## config.mk

```make
export PLATFORM = ihp-sg13g2
export DESIGN_NAME = midi_voice_allocator
export DESIGN_NICKNAME = d
export VERILOG_FILES = /design/src/rtl/midi_synth_pkg.sv /design/src/rtl/voice_age_tracker.sv /design/src/rtl/midi_voice_allocator.sv
export SDC_FILE = /design/constraint.sdc
export NUM_CORES = 1
export LEC_CHECK = 0
export BUFFER_PORTS_ARGS = -buffer_cell sg13g2_buf_2
export CORE_ASPECT_RATIO = 1.75
export CORE_MARGIN = 20
export CORE_UTILIZATION = 55
export DETAILED_ROUTE_END_ITERATION = 12
export PLACE_DENSITY_LB_ADDON = 0.3
export SYNTH_ARGS = -nofsm -noshare
export SYNTH_HDL_FRONTEND = slang
export SYNTH_SLANG_ARGS = --single-unit
```

## constraint.sdc

```tcl
create_clock -name sys_clk -period 3.15 [get_ports sys_clk]
set_input_delay 0.63 -clock sys_clk [delete_from_list [all_inputs] [get_ports sys_clk]]
set_output_delay 0.63 -clock sys_clk [all_outputs]
set_load 0.03 [all_outputs]
```

## src/rtl/midi_synth_pkg.sv

```systemverilog
`default_nettype none
// ============================================================================
// Module   : midi_synth_pkg
// Purpose  : Shared MIDI status/CC constants, allocator FSM encoding, event type
// Revision : 1.0 - initial release
// ============================================================================
package midi_synth_pkg;

    localparam logic [3:0] NOTE_OFF = 4'h8;
    localparam logic [3:0] NOTE_ON  = 4'h9;
    localparam logic [3:0] CTRL     = 4'hB;

    localparam int CC_ALL_SOUND_OFF = 120;
    localparam int CC_ALL_NOTES_OFF = 123;

    localparam int         STATE_W     = 2;
    localparam logic [1:0] c_st_idle   = 2'd0;
    localparam logic [1:0] c_st_scan   = 2'd1;
    localparam logic [1:0] c_st_commit = 2'd2;

    typedef enum logic [1:0] {
        EV_NONE     = 2'd0,
        EV_NOTE_ON  = 2'd1,
        EV_NOTE_OFF = 2'd2,
        EV_ALL_OFF  = 2'd3
    } event_t;

    // Note-On with velocity 0 is the running-status idiom for Note-Off.
    function automatic event_t classify(input logic [3:0] status,
                                        input logic       vel_zero,
                                        input logic       cc_all_off);
        classify = EV_NONE;
        case (status)
            NOTE_ON:  classify = vel_zero ? EV_NOTE_OFF : EV_NOTE_ON;
            NOTE_OFF: classify = EV_NOTE_OFF;
            CTRL:     if (cc_all_off) classify = EV_ALL_OFF;
            default:  classify = EV_NONE;
        endcase
    endfunction

endpackage
`default_nettype wire

```

## src/rtl/voice_age_tracker.sv

```systemverilog
`default_nettype none
// ============================================================================
// Module   : voice_age_tracker
// Purpose  : LRU age permutation for the voice pool; 0 = most recent
// Revision : 1.0 - initial release
// ============================================================================
module voice_age_tracker #(
    parameter int NUM_VOICES = 4,
    parameter int IDX_W      = $clog2(NUM_VOICES)
) (
    input  logic                        sys_clk,
    input  logic                        sys_rst_n,
    input  logic                        touch_en,
    input  logic [IDX_W-1:0]            touch_idx,
    output logic [NUM_VOICES*IDX_W-1:0] ages,
    output logic [IDX_W-1:0]            oldest_idx
);

    localparam logic [IDX_W-1:0] c_oldest_age = IDX_W'(NUM_VOICES - 1);

    logic [IDX_W-1:0] r_age [NUM_VOICES];
    logic [IDX_W-1:0] w_touch_age;

    assign w_touch_age = r_age[touch_idx];

    always_ff @(posedge sys_clk or negedge sys_rst_n) begin
        if (!sys_rst_n) begin
            for (int i = 0; i < NUM_VOICES; i++) r_age[i] <= IDX_W'(i);
        end else if (touch_en) begin
            for (int i = 0; i < NUM_VOICES; i++) begin
                if (IDX_W'(i) == touch_idx)
                    r_age[i] <= '0;
                else if (r_age[i] < w_touch_age)
                    r_age[i] <= r_age[i] + IDX_W'(1);
            end
        end
    end

    generate
        for (genvar g = 0; g < NUM_VOICES; g++) begin : g_age_pack
            assign ages[g*IDX_W +: IDX_W] = r_age[g];
        end
    endgenerate

    always_comb begin
        oldest_idx = '0;
        for (int i = 0; i < NUM_VOICES; i++)
            if (r_age[i] == c_oldest_age) oldest_idx = IDX_W'(i);
    end

endmodule
`default_nettype wire

```

## src/rtl/midi_voice_allocator.sv

```systemverilog
`default_nettype none
// ============================================================================
// Module   : midi_voice_allocator
// Purpose  : Polyphonic free-first / oldest-steal voice allocator for MIDI
// Revision : 1.0 - initial release
// ============================================================================
module midi_voice_allocator
    import midi_synth_pkg::*;
#(
    parameter int NUM_VOICES = 4,
    parameter int BYTE_W     = 8,
    parameter int MIDI_CH    = 0,
    parameter int OMNI       = 0
) (
    input  logic                    sys_clk,
    input  logic                    sys_rst_n,
    input  logic [BYTE_W-1:0]       MIDI_CMD,
    input  logic [BYTE_W-1:0]       MIDI_DAT_0,
    input  logic [BYTE_W-1:0]       MIDI_DAT_1,
    input  logic                    DATA_READY,
    output logic [NUM_VOICES-1:0]   voice_gate,
    output logic [7*NUM_VOICES-1:0] voice_note,
    output logic [7*NUM_VOICES-1:0] voice_vel,
    output logic [NUM_VOICES-1:0]   voice_trig,
    output logic                    busy,
    output logic                    overflow
);

    localparam int               IDX_W      = $clog2(NUM_VOICES);
    localparam logic [IDX_W-1:0] c_last_idx = IDX_W'(NUM_VOICES - 1);

    // ---------------- message decode ----------------
    logic [3:0] w_status;
    logic [3:0] w_chan;
    logic       w_ch_ok;
    logic       w_vel_zero;
    logic       w_cc_all_off;
    event_t     w_event;
    logic       w_accept;
    logic       w_unused;

    assign w_status     = MIDI_CMD[BYTE_W-1 -: 4];
    assign w_chan       = MIDI_CMD[BYTE_W-5 -: 4];
    assign w_ch_ok      = (OMNI != 0) || (w_chan == 4'(MIDI_CH));
    assign w_vel_zero   = (MIDI_DAT_1[6:0] == 7'd0);
    assign w_cc_all_off = (MIDI_DAT_0 == BYTE_W'(CC_ALL_SOUND_OFF)) ||
                          (MIDI_DAT_0 == BYTE_W'(CC_ALL_NOTES_OFF));
    assign w_event      = w_ch_ok ? classify(w_status, w_vel_zero, w_cc_all_off) : EV_NONE;
    assign w_accept     = DATA_READY && (w_event != EV_NONE);
    assign w_unused     = ^MIDI_DAT_1[BYTE_W-1:7];

    // ---------------- state ----------------
    logic [STATE_W-1:0] r_state;
    logic [STATE_W-1:0] w_state_nxt;

    event_t           r_ev;
    logic [6:0]       r_note;
    logic [6:0]       r_vel;
    logic [IDX_W-1:0] r_idx;
    logic             r_match_vld;
    logic [IDX_W-1:0] r_match_idx;
    logic             r_free_vld;
    logic [IDX_W-1:0] r_free_idx;
    logic [IDX_W-1:0] r_oldest_idx;
    logic             r_overflow;

    logic [NUM_VOICES-1:0] r_gate;
    logic [NUM_VOICES-1:0] r_trig;
    logic [6:0]            r_vnote [NUM_VOICES];
    logic [6:0]            r_vvel  [NUM_VOICES];

    logic [NUM_VOICES*IDX_W-1:0] w_ages;
    logic [IDX_W-1:0]            w_age_arr [NUM_VOICES];
    logic [IDX_W-1:0]            w_oldest_idx;
    logic [IDX_W-1:0]            w_target;
    logic                        w_touch_en;

    generate
        for (genvar g = 0; g < NUM_VOICES; g++) begin : g_age_unpack
            assign w_age_arr[g] = w_ages[g*IDX_W +: IDX_W];
        end
    endgenerate

    assign w_target   = r_match_vld ? r_match_idx :
                        r_free_vld  ? r_free_idx  : r_oldest_idx;
    assign w_touch_en = (r_state == c_st_commit) && (r_ev == EV_NOTE_ON);

    voice_age_tracker #(
        .NUM_VOICES (NUM_VOICES),
        .IDX_W      (IDX_W)
    ) u_age_tracker (
        .sys_clk    (sys_clk),
        .sys_rst_n  (sys_rst_n),
        .touch_en   (w_touch_en),
        .touch_idx  (w_target),
        .ages       (w_ages),
        .oldest_idx (w_oldest_idx)
    );

    // ---------------- FSM ----------------
    always_ff @(posedge sys_clk or negedge sys_rst_n) begin
        if (!sys_rst_n) r_state <= c_st_idle;
        else            r_state <= w_state_nxt;
    end

    always_comb begin
        w_state_nxt = r_state;
        case (r_state)
            c_st_idle:   if (w_accept) w_state_nxt = c_st_scan;
            c_st_scan:   if (r_idx == c_last_idx) w_state_nxt = c_st_commit;
            c_st_commit: w_state_nxt = c_st_idle;
            default:     w_state_nxt = c_st_idle;
        endcase
    end

    // ---------------- event latch and scan ----------------
    always_ff @(posedge sys_clk or negedge sys_rst_n) begin
        if (!sys_rst_n) begin
            r_ev         <= EV_NONE;
            r_note       <= '0;
            r_vel        <= '0;
            r_idx        <= '0;
            r_match_vld  <= 1'b0;
            r_match_idx  <= '0;
            r_free_vld   <= 1'b0;
            r_free_idx   <= '0;
            r_oldest_idx <= '0;
            r_overflow   <= 1'b0;
        end else begin
            if (w_accept && (r_state != c_st_idle)) r_overflow <= 1'b1;
            case (r_state)
                c_st_idle: if (w_accept) begin
                    r_ev         <= w_event;
                    r_note       <= MIDI_DAT_0[6:0];
                    r_vel        <= MIDI_DAT_1[6:0];
                    r_idx        <= '0;
                    r_match_vld  <= 1'b0;
                    r_match_idx  <= '0;
                    r_free_vld   <= 1'b0;
                    r_free_idx   <= '0;
                    r_oldest_idx <= w_oldest_idx;
                end
                c_st_scan: begin
                    if (!r_match_vld && r_gate[r_idx] && (r_vnote[r_idx] == r_note)) begin
                        r_match_vld <= 1'b1;
                        r_match_idx <= r_idx;
                    end
                    if (!r_free_vld && !r_gate[r_idx]) begin
                        r_free_vld <= 1'b1;
                        r_free_idx <= r_idx;
                    end
                    if (w_age_arr[r_idx] == c_last_idx) r_oldest_idx <= r_idx;
                    if (r_idx != c_last_idx) r_idx <= r_idx + IDX_W'(1);
                end
                default: ;
            endcase
        end
    end

    // ---------------- voice state, updated only in COMMIT ----------------
    always_ff @(posedge sys_clk or negedge sys_rst_n) begin
        if (!sys_rst_n) begin
            r_gate <= '0;
            r_trig <= '0;
            for (int i = 0; i < NUM_VOICES; i++) begin
                r_vnote[i] <= '0;
                r_vvel[i]  <= '0;
            end
        end else begin
            r_trig <= '0;
            if (r_state == c_st_commit) begin
                case (r_ev)
                    EV_NOTE_ON: begin
                        r_gate[w_target]  <= 1'b1;
                        r_vnote[w_target] <= r_note;
                        r_vvel[w_target]  <= r_vel;
                        r_trig[w_target]  <= 1'b1;
                    end
                    EV_NOTE_OFF: if (r_match_vld) r_gate[r_match_idx] <= 1'b0;
                    EV_ALL_OFF:  r_gate <= '0;
                    default: ;
                endcase
            end
        end
    end

    generate
        for (genvar g = 0; g < NUM_VOICES; g++) begin : g_voice_pack
            assign voice_note[7*g +: 7] = r_vnote[g];
            assign voice_vel[7*g +: 7]  = r_vvel[g];
        end
    endgenerate

    assign voice_gate = r_gate;
    assign voice_trig = r_trig;
    assign busy       = (r_state != c_st_idle);
    assign overflow   = r_overflow;

endmodule
`default_nettype wire

```

## ihp-sg13g2_excerpts/config.mk

```make
# From ihp-sg13g2/config.mk (excerpt)
# The design's config.mk overrides what is set with ?=.
export DONT_USE_CELLS += \
sg13g2_lgcp_1 \
sg13g2_sighold \
sg13g2_slgcp_1 \
sg13g2_dfrbp_2
export CORE_MARGIN ?= 17.5
export PLACE_DENSITY ?= 0.65
export MIN_ROUTING_LAYER    ?= Metal2
export MAX_ROUTING_LAYER    ?= Metal5
```

## ihp-sg13g2_excerpts/tech.lef

```lef
# From ihp-sg13g2/lef/sg13g2_tech.lef (excerpt)
LAYER Metal2
  TYPE ROUTING ;
  DIRECTION VERTICAL ;
  PITCH 0.48 ;
  WIDTH 0.20 ;
END Metal2
LAYER Metal3
  TYPE ROUTING ;
  DIRECTION HORIZONTAL ;
  PITCH 0.42 ;
  WIDTH 0.20 ;
END Metal3
LAYER Metal4
  TYPE ROUTING ;
  DIRECTION VERTICAL ;
  PITCH 0.48 ;
  WIDTH 0.20 ;
END Metal4
LAYER Metal5
  TYPE ROUTING ;
  DIRECTION HORIZONTAL ;
  PITCH 0.42 ;
  WIDTH 0.20 ;
END Metal5
# From ihp-sg13g2/lef/sg13g2_stdcell.lef (excerpt)
SITE CoreSite
  CLASS CORE ;
  SIZE 0.48 BY 3.78 ;
END CoreSite
```

## ihp-sg13g2_excerpts/setRC.tcl

```tcl
# From ihp-sg13g2/setRC.tcl (excerpt)
# kohm/um and pF/um, for estimates until the routed wires are extracted.
set_layer_rc -layer Metal2 -resistance 2.53519E-03 -capacitance 1.69121E-04
set_layer_rc -layer Metal3 -resistance 1.54329E-03 -capacitance 1.82832E-04
set_layer_rc -layer Metal4 -resistance 6.31424E-04 -capacitance 1.66454E-04
set_layer_rc -layer Metal5 -resistance 6.84051E-04 -capacitance 8.57431E-05
set_wire_rc -signal -resistance 2.07259E-03 -capacitance 1.73072E-04
set_wire_rc -clock -resistance 2.48603E-03 -capacitance 1.44812E-04
```

## ihp-sg13g2_excerpts/cells.lib

```liberty
/* Parts of the Liberty data used for synthesis and timing (excerpt, values as in the source).
   Cells: for some kinds of gate, the type with the most instances after synthesis. Some cells of
   the worst setup path after layout are included. Some of that path's arcs have their delay table,
   with only the index points near the path's slews and loads. Of an arc's conditions, only those
   that set its delay on the path are kept. Further tables are examples, with their first few index
   points only. Other cells, attributes and tables are omitted. */
/* ihp-sg13g2/lib/sg13g2_stdcell_typ_1p20V_25C.lib */
library (sg13g2_stdcell_typ_1p20V_25C) {
  delay_model : table_lookup;
  capacitive_load_unit (1,pf);
  leakage_power_unit : "1pW";
  time_unit : "1ns";
  voltage_unit : "1V";
  nom_temperature : 25;
  nom_voltage : 1.2;
  operating_conditions (sg13g2_stdcell_typ_1p20V_25C) {
    process : 1;
    temperature : 25;
    voltage : 1.2;
  }
  lu_table_template (TIMING_DELAY_7x7ds1) {
    variable_1 : input_net_transition;
    variable_2 : total_output_net_capacitance;
  }
  power_lut_template (passive_POWER_7x1ds1) {
    variable_1 : input_transition_time;
  }
  cell (sg13g2_buf_1) {
    area : 7.2576;
    pin (X) {
      direction : "output";
      function : "A";
      max_capacitance : 0.3;
      timing () {
        related_pin : "A";
        timing_sense : positive_unate;
        timing_type : combinational;
        cell_rise (TIMING_DELAY_7x7ds1) {
          index_1 ("0.0186, 0.0966, 0.174, 0.3294");
          index_2 ("0.0234, 0.039, 0.0648, 0.108");
          values ( \
            "0.115315, 0.158891, 0.230819, 0.350969", \
            "0.149228, 0.192875, 0.26469, 0.385024", \
            "0.170779, 0.214343, 0.286279, 0.406452", \
            "0.202704, 0.246186, 0.317797, 0.437829" \
          );
        }
      }
    }
    pin (A) {
      direction : "input";
      capacitance : 0.00226339;
      rise_capacitance : 0.00229273;
      fall_capacitance : 0.00223405;
    }
  }
  cell (sg13g2_dfrbpq_1) {
    area : 48.9888;
    cell_leakage_power : 510.516;
    pin (Q) {
      direction : "output";
      function : "IQ";
      max_capacitance : 0.3;
      timing () {
        related_pin : "CLK";
        timing_sense : non_unate;
        timing_type : rising_edge;
        cell_rise (TIMING_DELAY_7x7ds1) {
          index_1 ("0.0186, 0.0966");
          index_2 ("0.001, 0.0234");
          values ( \
            "0.156312, 0.221556", \
            "0.193883, 0.259702" \
          );
        }
      }
    }
    pin (CLK) {
      direction : "input";
      capacitance : 0.00276968;
      rise_capacitance : 0.00296935;
      fall_capacitance : 0.00253673;
      internal_power () {
        rise_power (passive_POWER_7x1ds1) {
          index_1 ("0.0186, 0.0966");
          values ( \
            "0.0110468, 0.0106605" \
          );
        }
      }
    }
    pin (D) {
      direction : "input";
      capacitance : 0.00141962;
      rise_capacitance : 0.00140953;
      fall_capacitance : 0.00142972;
    }
    pin (RESET_B) {
      direction : "input";
      capacitance : 0.00508666;
      rise_capacitance : 0.00509659;
      fall_capacitance : 0.00507838;
    }
    ff (IQ,IQN) {
      clear : "RESET_B'";
      clocked_on : "CLK";
      next_state : "D";
    }
  }
  cell (sg13g2_mux2_1) {
    area : 18.144;
    cell_leakage_power : 246.339;
    pin (X) {
      direction : "output";
      function : "(!S*A0)+(S*A1)";
      max_capacitance : 0.3;
      timing () {
        related_pin : "S";
        timing_sense : negative_unate;
        timing_type : combinational;
        when : "(A0 * !A1)";
        cell_fall (TIMING_DELAY_7x7ds1) {
          index_1 ("0.174, 0.3294, 0.6408");
          index_2 ("0.001, 0.0234");
          values ( \
            "0.193266, 0.259153", \
            "0.223782, 0.289763", \
            "0.268417, 0.334422" \
          );
        }
      }
    }
    pin (A0) {
      direction : "input";
      capacitance : 0.00278055;
      rise_capacitance : 0.00282301;
      fall_capacitance : 0.00273808;
    }
    pin (A1) {
      direction : "input";
      capacitance : 0.00288461;
      rise_capacitance : 0.0029269;
      fall_capacitance : 0.00284232;
    }
    pin (S) {
      direction : "input";
      capacitance : 0.00505031;
      rise_capacitance : 0.00509659;
      fall_capacitance : 0.00500403;
    }
  }
  cell (sg13g2_nor2_1) {
    area : 7.2576;
    cell_leakage_power : 82.9235;
    pin (Y) {
      direction : "output";
      function : "!(A+B)";
      max_capacitance : 0.3;
    }
    pin (A) {
      direction : "input";
      capacitance : 0.00304068;
      rise_capacitance : 0.00301218;
      fall_capacitance : 0.00306918;
    }
    pin (B) {
      direction : "input";
      capacitance : 0.00291906;
      rise_capacitance : 0.00299277;
      fall_capacitance : 0.00284534;
    }
  }
  cell (sg13g2_nor3_1) {
    area : 9.072;
    pin (Y) {
      direction : "output";
      function : "!(A+B+C)";
      max_capacitance : 0.3;
      timing () {
        related_pin : "B";
        timing_sense : negative_unate;
        timing_type : combinational;
        cell_rise (TIMING_DELAY_7x7ds1) {
          index_1 ("0.0966, 0.174, 0.3294");
          index_2 ("0.001, 0.0234");
          values ( \
            "0.0964829, 0.298894", \
            "0.112423, 0.325133", \
            "0.133441, 0.375226" \
          );
        }
      }
    }
    pin (A) {
      direction : "input";
      capacitance : 0.00301098;
      rise_capacitance : 0.00297013;
      fall_capacitance : 0.00305182;
    }
    pin (B) {
      direction : "input";
      capacitance : 0.00302226;
      rise_capacitance : 0.00301265;
      fall_capacitance : 0.00303188;
    }
    pin (C) {
      direction : "input";
      capacitance : 0.00289876;
      rise_capacitance : 0.00297618;
      fall_capacitance : 0.00282134;
    }
  }
  cell (sg13g2_o21ai_1) {
    area : 9.072;
    cell_leakage_power : 126.64;
    pin (Y) {
      direction : "output";
      function : "!((A1+A2)*B1)";
      max_capacitance : 0.3;
      timing () {
        related_pin : "A1";
        timing_sense : negative_unate;
        timing_type : combinational;
        cell_fall (TIMING_DELAY_7x7ds1) {
          index_1 ("0.0186, 0.0966, 0.174, 0.3294");
          index_2 ("0.001, 0.0234, 0.039, 0.0648");
          values ( \
            "0.0463427, 0.141384, 0.206096, 0.312835", \
            "0.0732122, 0.176555, 0.241735, 0.348663", \
            "0.089886, 0.206298, 0.274053, 0.382101", \
            "0.11147, 0.254549, 0.329951, 0.444608" \
          );
        }
      }
    }
    pin (A1) {
      direction : "input";
      capacitance : 0.00337155;
      rise_capacitance : 0.00346418;
      fall_capacitance : 0.00327892;
    }
    pin (A2) {
      direction : "input";
      capacitance : 0.0033406;
      rise_capacitance : 0.00352754;
      fall_capacitance : 0.00315366;
    }
    pin (B1) {
      direction : "input";
      capacitance : 0.00320963;
      rise_capacitance : 0.00329962;
      fall_capacitance : 0.00311964;
    }
  }
}
```

Word level (Yosys, flattened, before mapping)
Cells that the tools add are included.

Bits in registers: 101. Bits of input ports: 27. Output and inout port bits: 66. Logic and storage cells: 169.

Add/sub/neg operators: 5. $lt $le $gt $ge: 12. Equality and inequality tests: 27. Multiplexer cells: 58. Bitwise gates (word level): 5. Reduce and logical (&&, ||, !) cells: 37.

Operators by type and width (number): bitwise mux 28 bit (2); two-way mux 2 bit (27); two-way mux 7 bit (3); one-hot mux 2 bit (2 select lines) (5); == test 2 bit (second input constant) (8); == test 8 x 7 -> 1 bit (second input constant) (2); != test 2 bit (second input constant) (8); AND reduction 3 bit (5); binary-select mux 7 bit (select 2 bit) (1); demux 7 bit (select 2 bit) (1); AND reduction 2 bit (7); nonzero test 2 bit (7); == test 4 bit (second input constant) (3); two-way mux 4 bit (3); one-hot mux 4 bit (3 select lines) (1); adder 2 x 1 -> 2 bit (second input constant) (5); logical AND 1 bit (9); < comparator 2 x 3 -> 1 bit (second input constant) (3); binary-select mux 2 bit (select 2 bit) (2); < comparator 2 bit (4); == test 7 bit (1); zero test 7 bit (1); two-way mux 1 bit (7); >= comparator 3 bit (second input constant) (2); 18 further kinds (27).

Depth between registers and ports, before layout
Word-level depth: 9. Gate-level depth with buffers: 9. Depth with buffers taken out: 6.

Modules after synthesis
From an unflattened synthesis, not the netlist that was laid out.

Cells, all modules: 387. Area total of the unflattened synthesis: 8877.7 um^2.

By module, submodules not included: midi_voice_allocator (times used 1, cells each 295, area an instance 7631.3 um^2, seq. area each 4556.0 um^2); voice_age_tracker (times used 1, cells each 92, area an instance 1246.4 um^2, seq. area each 391.9 um^2).

Worst setup path after synthesis
Ideal clock, no wire load.

Path type: input to register. From: in MIDI_DAT_0[1]. To: reg r_vel[0]. Setup time: 0.118 ns. Arrival: 1.453 ns. Required time: 3.032 ns. Path slack: 1.579 ns. Stages on the path: 7. Path buffers: 2. Cell sequence: xor2_1 -> nor4_2 -> a21oi_1 -> or3_1 -> buf_1 -> buf_2 -> mux2_1.

Cells in the longest elaborated chain, start to end: 8.

RTL lines: start: declaration (RTL line midi_voice_allocator.sv:18) `input logic [BYTE_W-1:0] MIDI_DAT_0,`; == test 8 x 7 -> 1 bit (on tied branches) (RTL line midi_voice_allocator.sv:46, midi_voice_allocator.sv:47); logical OR 1 bit (*) (RTL line midi_voice_allocator.sv:46) `assign w_cc_all_off = (MIDI_DAT_0 == BYTE_W'(CC_ALL_SOUND_OFF)) ||`; two-way mux 2 bit (*) (RTL line midi_synth_pkg.sv:36) `CTRL: if (cc_all_off) classify = EV_ALL_OFF;`; one-hot mux 2 bit (3 select lines) (*) (RTL line midi_synth_pkg.sv:33) `case (status)`; two-way mux 2 bit (*) (RTL line midi_voice_allocator.sv:48) `assign w_event = w_ch_ok ? classify(w_status, w_vel_zero, w_cc_all_off) : EV_NONE;`; nonzero test 2 bit (*) (RTL line midi_voice_allocator.sv:49) `assign w_accept = DATA_READY && (w_event != EV_NONE);`; logical AND 1 bit (*) (RTL line midi_voice_allocator.sv:49); AND reduction 2 bit (no line) (*); end signal: assignment (RTL line midi_voice_allocator.sv:135) `r_vel <= MIDI_DAT_1[6:0];`; end: declaration (RTL line midi_voice_allocator.sv:58) `logic [6:0] r_vel;`.

Every way passes the cells marked *; elsewhere a longest branch is shown, timed or not. A chain may end at the register's enable or synchronous reset.

Worst setup path in the final report
From: reg r_match_vld. To: reg r_vnote (netlist bit voice_note[24]).

Cells in the longest elaborated chain, start to end: 7.

RTL lines: start: declaration (RTL line midi_voice_allocator.sv:60) `logic r_match_vld;`; start signal: assignment (RTL line midi_voice_allocator.sv:123) `r_match_vld <= 1'b0;`; start signal: assignment (RTL line midi_voice_allocator.sv:137) `r_match_vld <= 1'b0;`; start signal: assignment (RTL line midi_voice_allocator.sv:145) `r_match_vld <= 1'b1;`; two-way mux 2 bit (*) (RTL line midi_voice_allocator.sv:84) `assign w_target = r_match_vld ? r_match_idx :`; NOT 2 -> 3 bit (not written as such) (*) (RTL line midi_voice_allocator.sv:175) `r_vnote[w_target] <= r_note;`; >= comparator 3 bit (not written as such) / < comparator 3 x 1 -> 1 bit (equally long branches) (RTL line midi_voice_allocator.sv:175); logical AND 1 bit (not written as such) (RTL line midi_voice_allocator.sv:175); two-way mux 7 bit (not written as such) (RTL line midi_voice_allocator.sv:175); demux 7 bit (select 2 bit) (*) (RTL line midi_voice_allocator.sv:175); bitwise mux 28 bit (*) (RTL line midi_voice_allocator.sv:175); end signal: indexed assignment (RTL line midi_voice_allocator.sv:175); end: declaration (RTL line midi_voice_allocator.sv:69) `logic [6:0] r_vnote [NUM_VOICES];`.

Marked as above.

The excerpt's cells in the synthesized netlist
Instances and area: dfrbpq_1 (number 101, area 4947.9 um^2); mux2_1 (number 81, area 1469.7 um^2); nor2_1 (number 24, area 174.2 um^2); o21ai_1 (number 16, area 145.2 um^2); nor3_1 (number 7, area 63.5 um^2); buf_1 (number 5, area 36.3 um^2); types not in the excerpt (27) (number 143, area 1975.7 um^2); total (number 377, area 8812.4 um^2).

Worst setup path after layout, arc by arc
Loads are pin plus wire capacitance. Wire resistance can move a delay away from a plain table lookup.

Path type: register to register. Launch clock arrival: 0.2911 ns.

Arcs: dfrbpq_1 (arc CLK->Q, edge in and out rise->rise, wire delay to the input 0.0000 ns, input transition 0.0296 ns, fanout 4, output load 0.0208 pF, arc delay 0.2191 ns, output arrival 0.5102 ns); buf_1 (arc A->X, edge in and out rise->rise, wire delay to the input 0.0004 ns, input transition 0.0917 ns, fanout 6, output load 0.0298 pF, arc delay 0.1648 ns, output arrival 0.6754 ns); o21ai_1 (arc A1->Y, edge in and out rise->fall, wire delay to the input 0.0003 ns, input transition 0.1273 ns, fanout 6, output load 0.0348 pF, arc delay 0.2366 ns, output arrival 0.9123 ns); nor3_1 (arc B->Y, edge in and out fall->rise, wire delay to the input 0.0007 ns, input transition 0.2178 ns, fanout 4, output load 0.0219 pF, arc delay 0.3244 ns, output arrival 1.2373 ns); buf_1 (arc A->X, edge in and out rise->rise, wire delay to the input 0.0004 ns, input transition 0.3175 ns, fanout 8, output load 0.0766 pF, arc delay 0.3471 ns, output arrival 1.5848 ns); buf_1 (arc A->X, edge in and out rise->rise, wire delay to the input 0.0014 ns, input transition 0.3155 ns, fanout 8, output load 0.0686 pF, arc delay 0.3251 ns, output arrival 1.9113 ns); mux2_1 (arc S->X, edge in and out rise->fall, wire delay to the input 0.0010 ns, input transition 0.2836 ns, fanout 1, output load 0.0054 pF, arc delay 0.2277 ns, output arrival 2.1400 ns).

Arrival: 2.1400 ns. Required time: 3.3323 ns. Path slack: 1.1923 ns.

==> results.md <==
- Status: finished with violations
- Failing checks: max-fanout violations
- Share of the synthesized area in the top cell type: a little under three fifths
- Top Ports: 93
- Final Cycle Share: around 62%
- Latest clock arrival within the worst-skew pair: roughly 300 ps
- Hold Slack: 304 ps
- Pins over their fanout limit: 1
- Register bit count reported by yosys: ~100
- TritonCTS clock tree: built
- Post-route ant nets: 0
- Proportion of layout cells with a drive suffix above 1: 23.4%
- Crit path kind: reg2reg
- Via count: about 3200
- Avg Cell Area, Syn: approximately 23 sq um
- Layout Cells excl Fill: 496
- Yosys top cell by area: dfrbpq_1
- Well Taps: 0
- Setup TNS: 0 ps
- Sequential element share of the synthesized area: between 50% and 60%
- Metal4 Resource Use GR: 0%
- Number of global-route vias before repair: 3424
- Post-Place Cells: around 470
- TritonCTS Sinks: about 100
- CTS Buffer Depth: 2
- Final Wtd Congestion: about 0.52
- Clk root buf: buf_8
- Drt drc: 0
- Worst vdd ir: about 3.3 mV
- CP max FO: 8
- Initial Utilization: a little under three fifths
- Clock-pin slew on the worst setup and hold paths: 30 ps
- Largest net degree at the start of global routing: 17
- Hold-fix buffers, CTS: 0
- Crit path launch type: flop
- Slew Viols, Final: 0
- Row Count: 43
- Post-route setup slack: around 1200 ps
- Core area: about 16000 sq um
- Critical Path AT: ~2100 ps
- Routed len/inst: around 34 microns
- Worst hold path type: reg2reg
- Busiest grt layer: Metal2
- Crit path capture type: flop
- Fmax: 511 MHz
- Via density: about 6.5
- Syn_nets: 404
- Netlist Area Pre-Place: a little under 9000 sq um
- WP data required: approximately 3300 ps
- Clk_skew: roughly 13 ps
- Initial antenna violation count: 0
- Synth Flop Type: dfrbpq_1
- Pre-antenna DRT Iters: 4
- Post-CTS setup buffers: 0
- Synth Warn #: 1
- Final WL: about 17000 microns
- Post_cts resized: 0
- Final Hold Viols: 0
- Gr usage total: around 8.5%
- Yosys cell types: 33
- Die Width: 136 microns
- Pleak: approximately 0.4 uW
- Slew HR: 75.5%
- Die area: about 28000 sq um
- GR Util Metal3: roughly an eighth
- Synth Instances: approximately 380
- RSZ-0062 raised after global routing: no
- Worst hold path depth: 2
- R2R cell count: 6
- Minimum clock period: 1960 ps
- Worst Max-Slew Pin Slew: between 600 and 700 ps
- Setup violators final: 0
- Gr ovfl total: 0
- Layout fillers: just over 700
- H-tree depth: 4
- First-pass GRT wire length: around 25000 microns
- Antenna cells: 0
- GR Layer Usage Metal2: a little under a quarter
- P&R area growth vs syn: 15.5%
- Synth top area cells: dfrbpq_1 (56%), mux2_1 (17%), mux4_1 (5.6%)
- # nets final: between 500 and 600
- Dpl ws: 1210 ps
- Port Buf Inserts: 91
- CTS buffer count: 17
- Die H: 207 microns
- Hpwl dp: 13000 microns
- Max cap viols: 0
- Post-synth top cells: dfrbpq_1 (101), mux2_1 (81), nor2_1 (24)
- Total power: 3100 uW
- Starting DRC count in detailed routing: ~210
- Most common cell in the synthesized netlist: dfrbpq_1
- Power density over the cells: roughly 300 nW/um^2
## stage by stage
stage,instance area [sq um],util (%)
after floorplan,8810,-
after global placement,9370,60.3
after detailed placement,9370,60.3
after CTS,10200,65.5
after global routing,10200,65.5
final,10200,65.5
## cells in the final DEF, fill, tap and decap left out, types with 2 or more instances in the layout
cell / netlist / layout
o21ai_1: 16 / 16
nor4_2: 2 / 2
nand3_1: 6 / 6
and2_1: 4 / 4
nand4_1: 3 / 3
xnor2_1: 5 / 5
a21oi_1: 15 / 15
buf_16: 1 / 16
nor2_1: 24 / 24
mux2_1: 81 / 81
buf_2: 9 / 91
dfrbpq_1: 101 / 101
nor3_1: 7 / 7
nor2_2: 3 / 3
buf_1: 5 / 30
mux4_1: 13 / 13
inv_1: 14 / 25
a21o_1: 9 / 9
or2_1: 6 / 6
a221oi_1: 2 / 2
nand2_1: 15 / 15
a22oi_1: 4 / 4
xor2_1: 3 / 3
nand2b_1: 7 / 7
## final timing paths
path	from	to	slack, ps
worst max-delay path	r_match_vld$_DFFE_PN0P_	voice_note[24]$_DFFE_PN0P_	1190
worst min-delay path	r_free_idx[1]$_DFFE_PN0P_	r_free_idx[1]$_DFFE_PN0P_	300
worst max register to register	r_match_vld$_DFFE_PN0P_	voice_note[24]$_DFFE_PN0P_	1190
worst min register to register	r_free_idx[1]$_DFFE_PN0P_	r_free_idx[1]$_DFFE_PN0P_	300
max in group asynchronous	sys_rst_n	voice_note[4]$_DFFE_PN0P_	1860
min in group asynchronous	sys_rst_n	voice_trig[0]$_DFF_PN0_	540
## state kept, by name (all words and copies together), names as in the netlist
signal	flops
voice_vel	28
voice_gate	4
voice_note	28
r_free_vld	1
r_state	2
r_free_idx	2
r_oldest_idx	2
u_age_tracker.ages	8
r_vel	7
r_match_vld	1
overflow	1
r_ev	2
voice_trig	4
r_idx	2
r_match_idx	2
r_note	7
## where the power goes
part	internal, uW	switching (uW)
combinational	94.9	76.2
clock	770	372
sequential	1760	29.2
## critical path, stage by stage (launching register included)
cell      delay [ps]
dfrbpq_1         220
buf_1            160
o21ai_1          240
nor3_1           320
buf_1            350
buf_1            330
mux2_1           230
## cells by family (layout without fill, tap and decap cells)
family | Yosys count | in the layout | synth area share (%)
AOI/OAI and AO/OA | 46 | 46 | 5.31
and+or+nand+nor | 83 | 83 | 8.38
buffers and inverters | 45 | 164 | 6.55
xor gates and xnor gates | 8 | 8 | 1.32
DFF | 101 | 101 | 56.1
muxes | 94 | 94 | 22.3
## final cells by class
cell class / instances / area, sq um / share of cell area (%)
multi-input combinational: 231 / 3290 / 32.3
inverter: 15 / 87.1 / 0.856
clock inverter: 11 / 59.9 / 0.588
sequential: 101 / 4950 / 48.6
timing repair buffer: 121 / 1040 / 10.3
clock buffer: 17 / 749 / 7.36
## per-layer routing
layer | share of wire, % | routed length, microns
Metal5 | 0 | 0
Metal4 | 1.9 | 320
Metal3 | 42 | 6990
Metal2 | 56 | 9450
No activity file was read; power rests on OpenSTA's default activity.
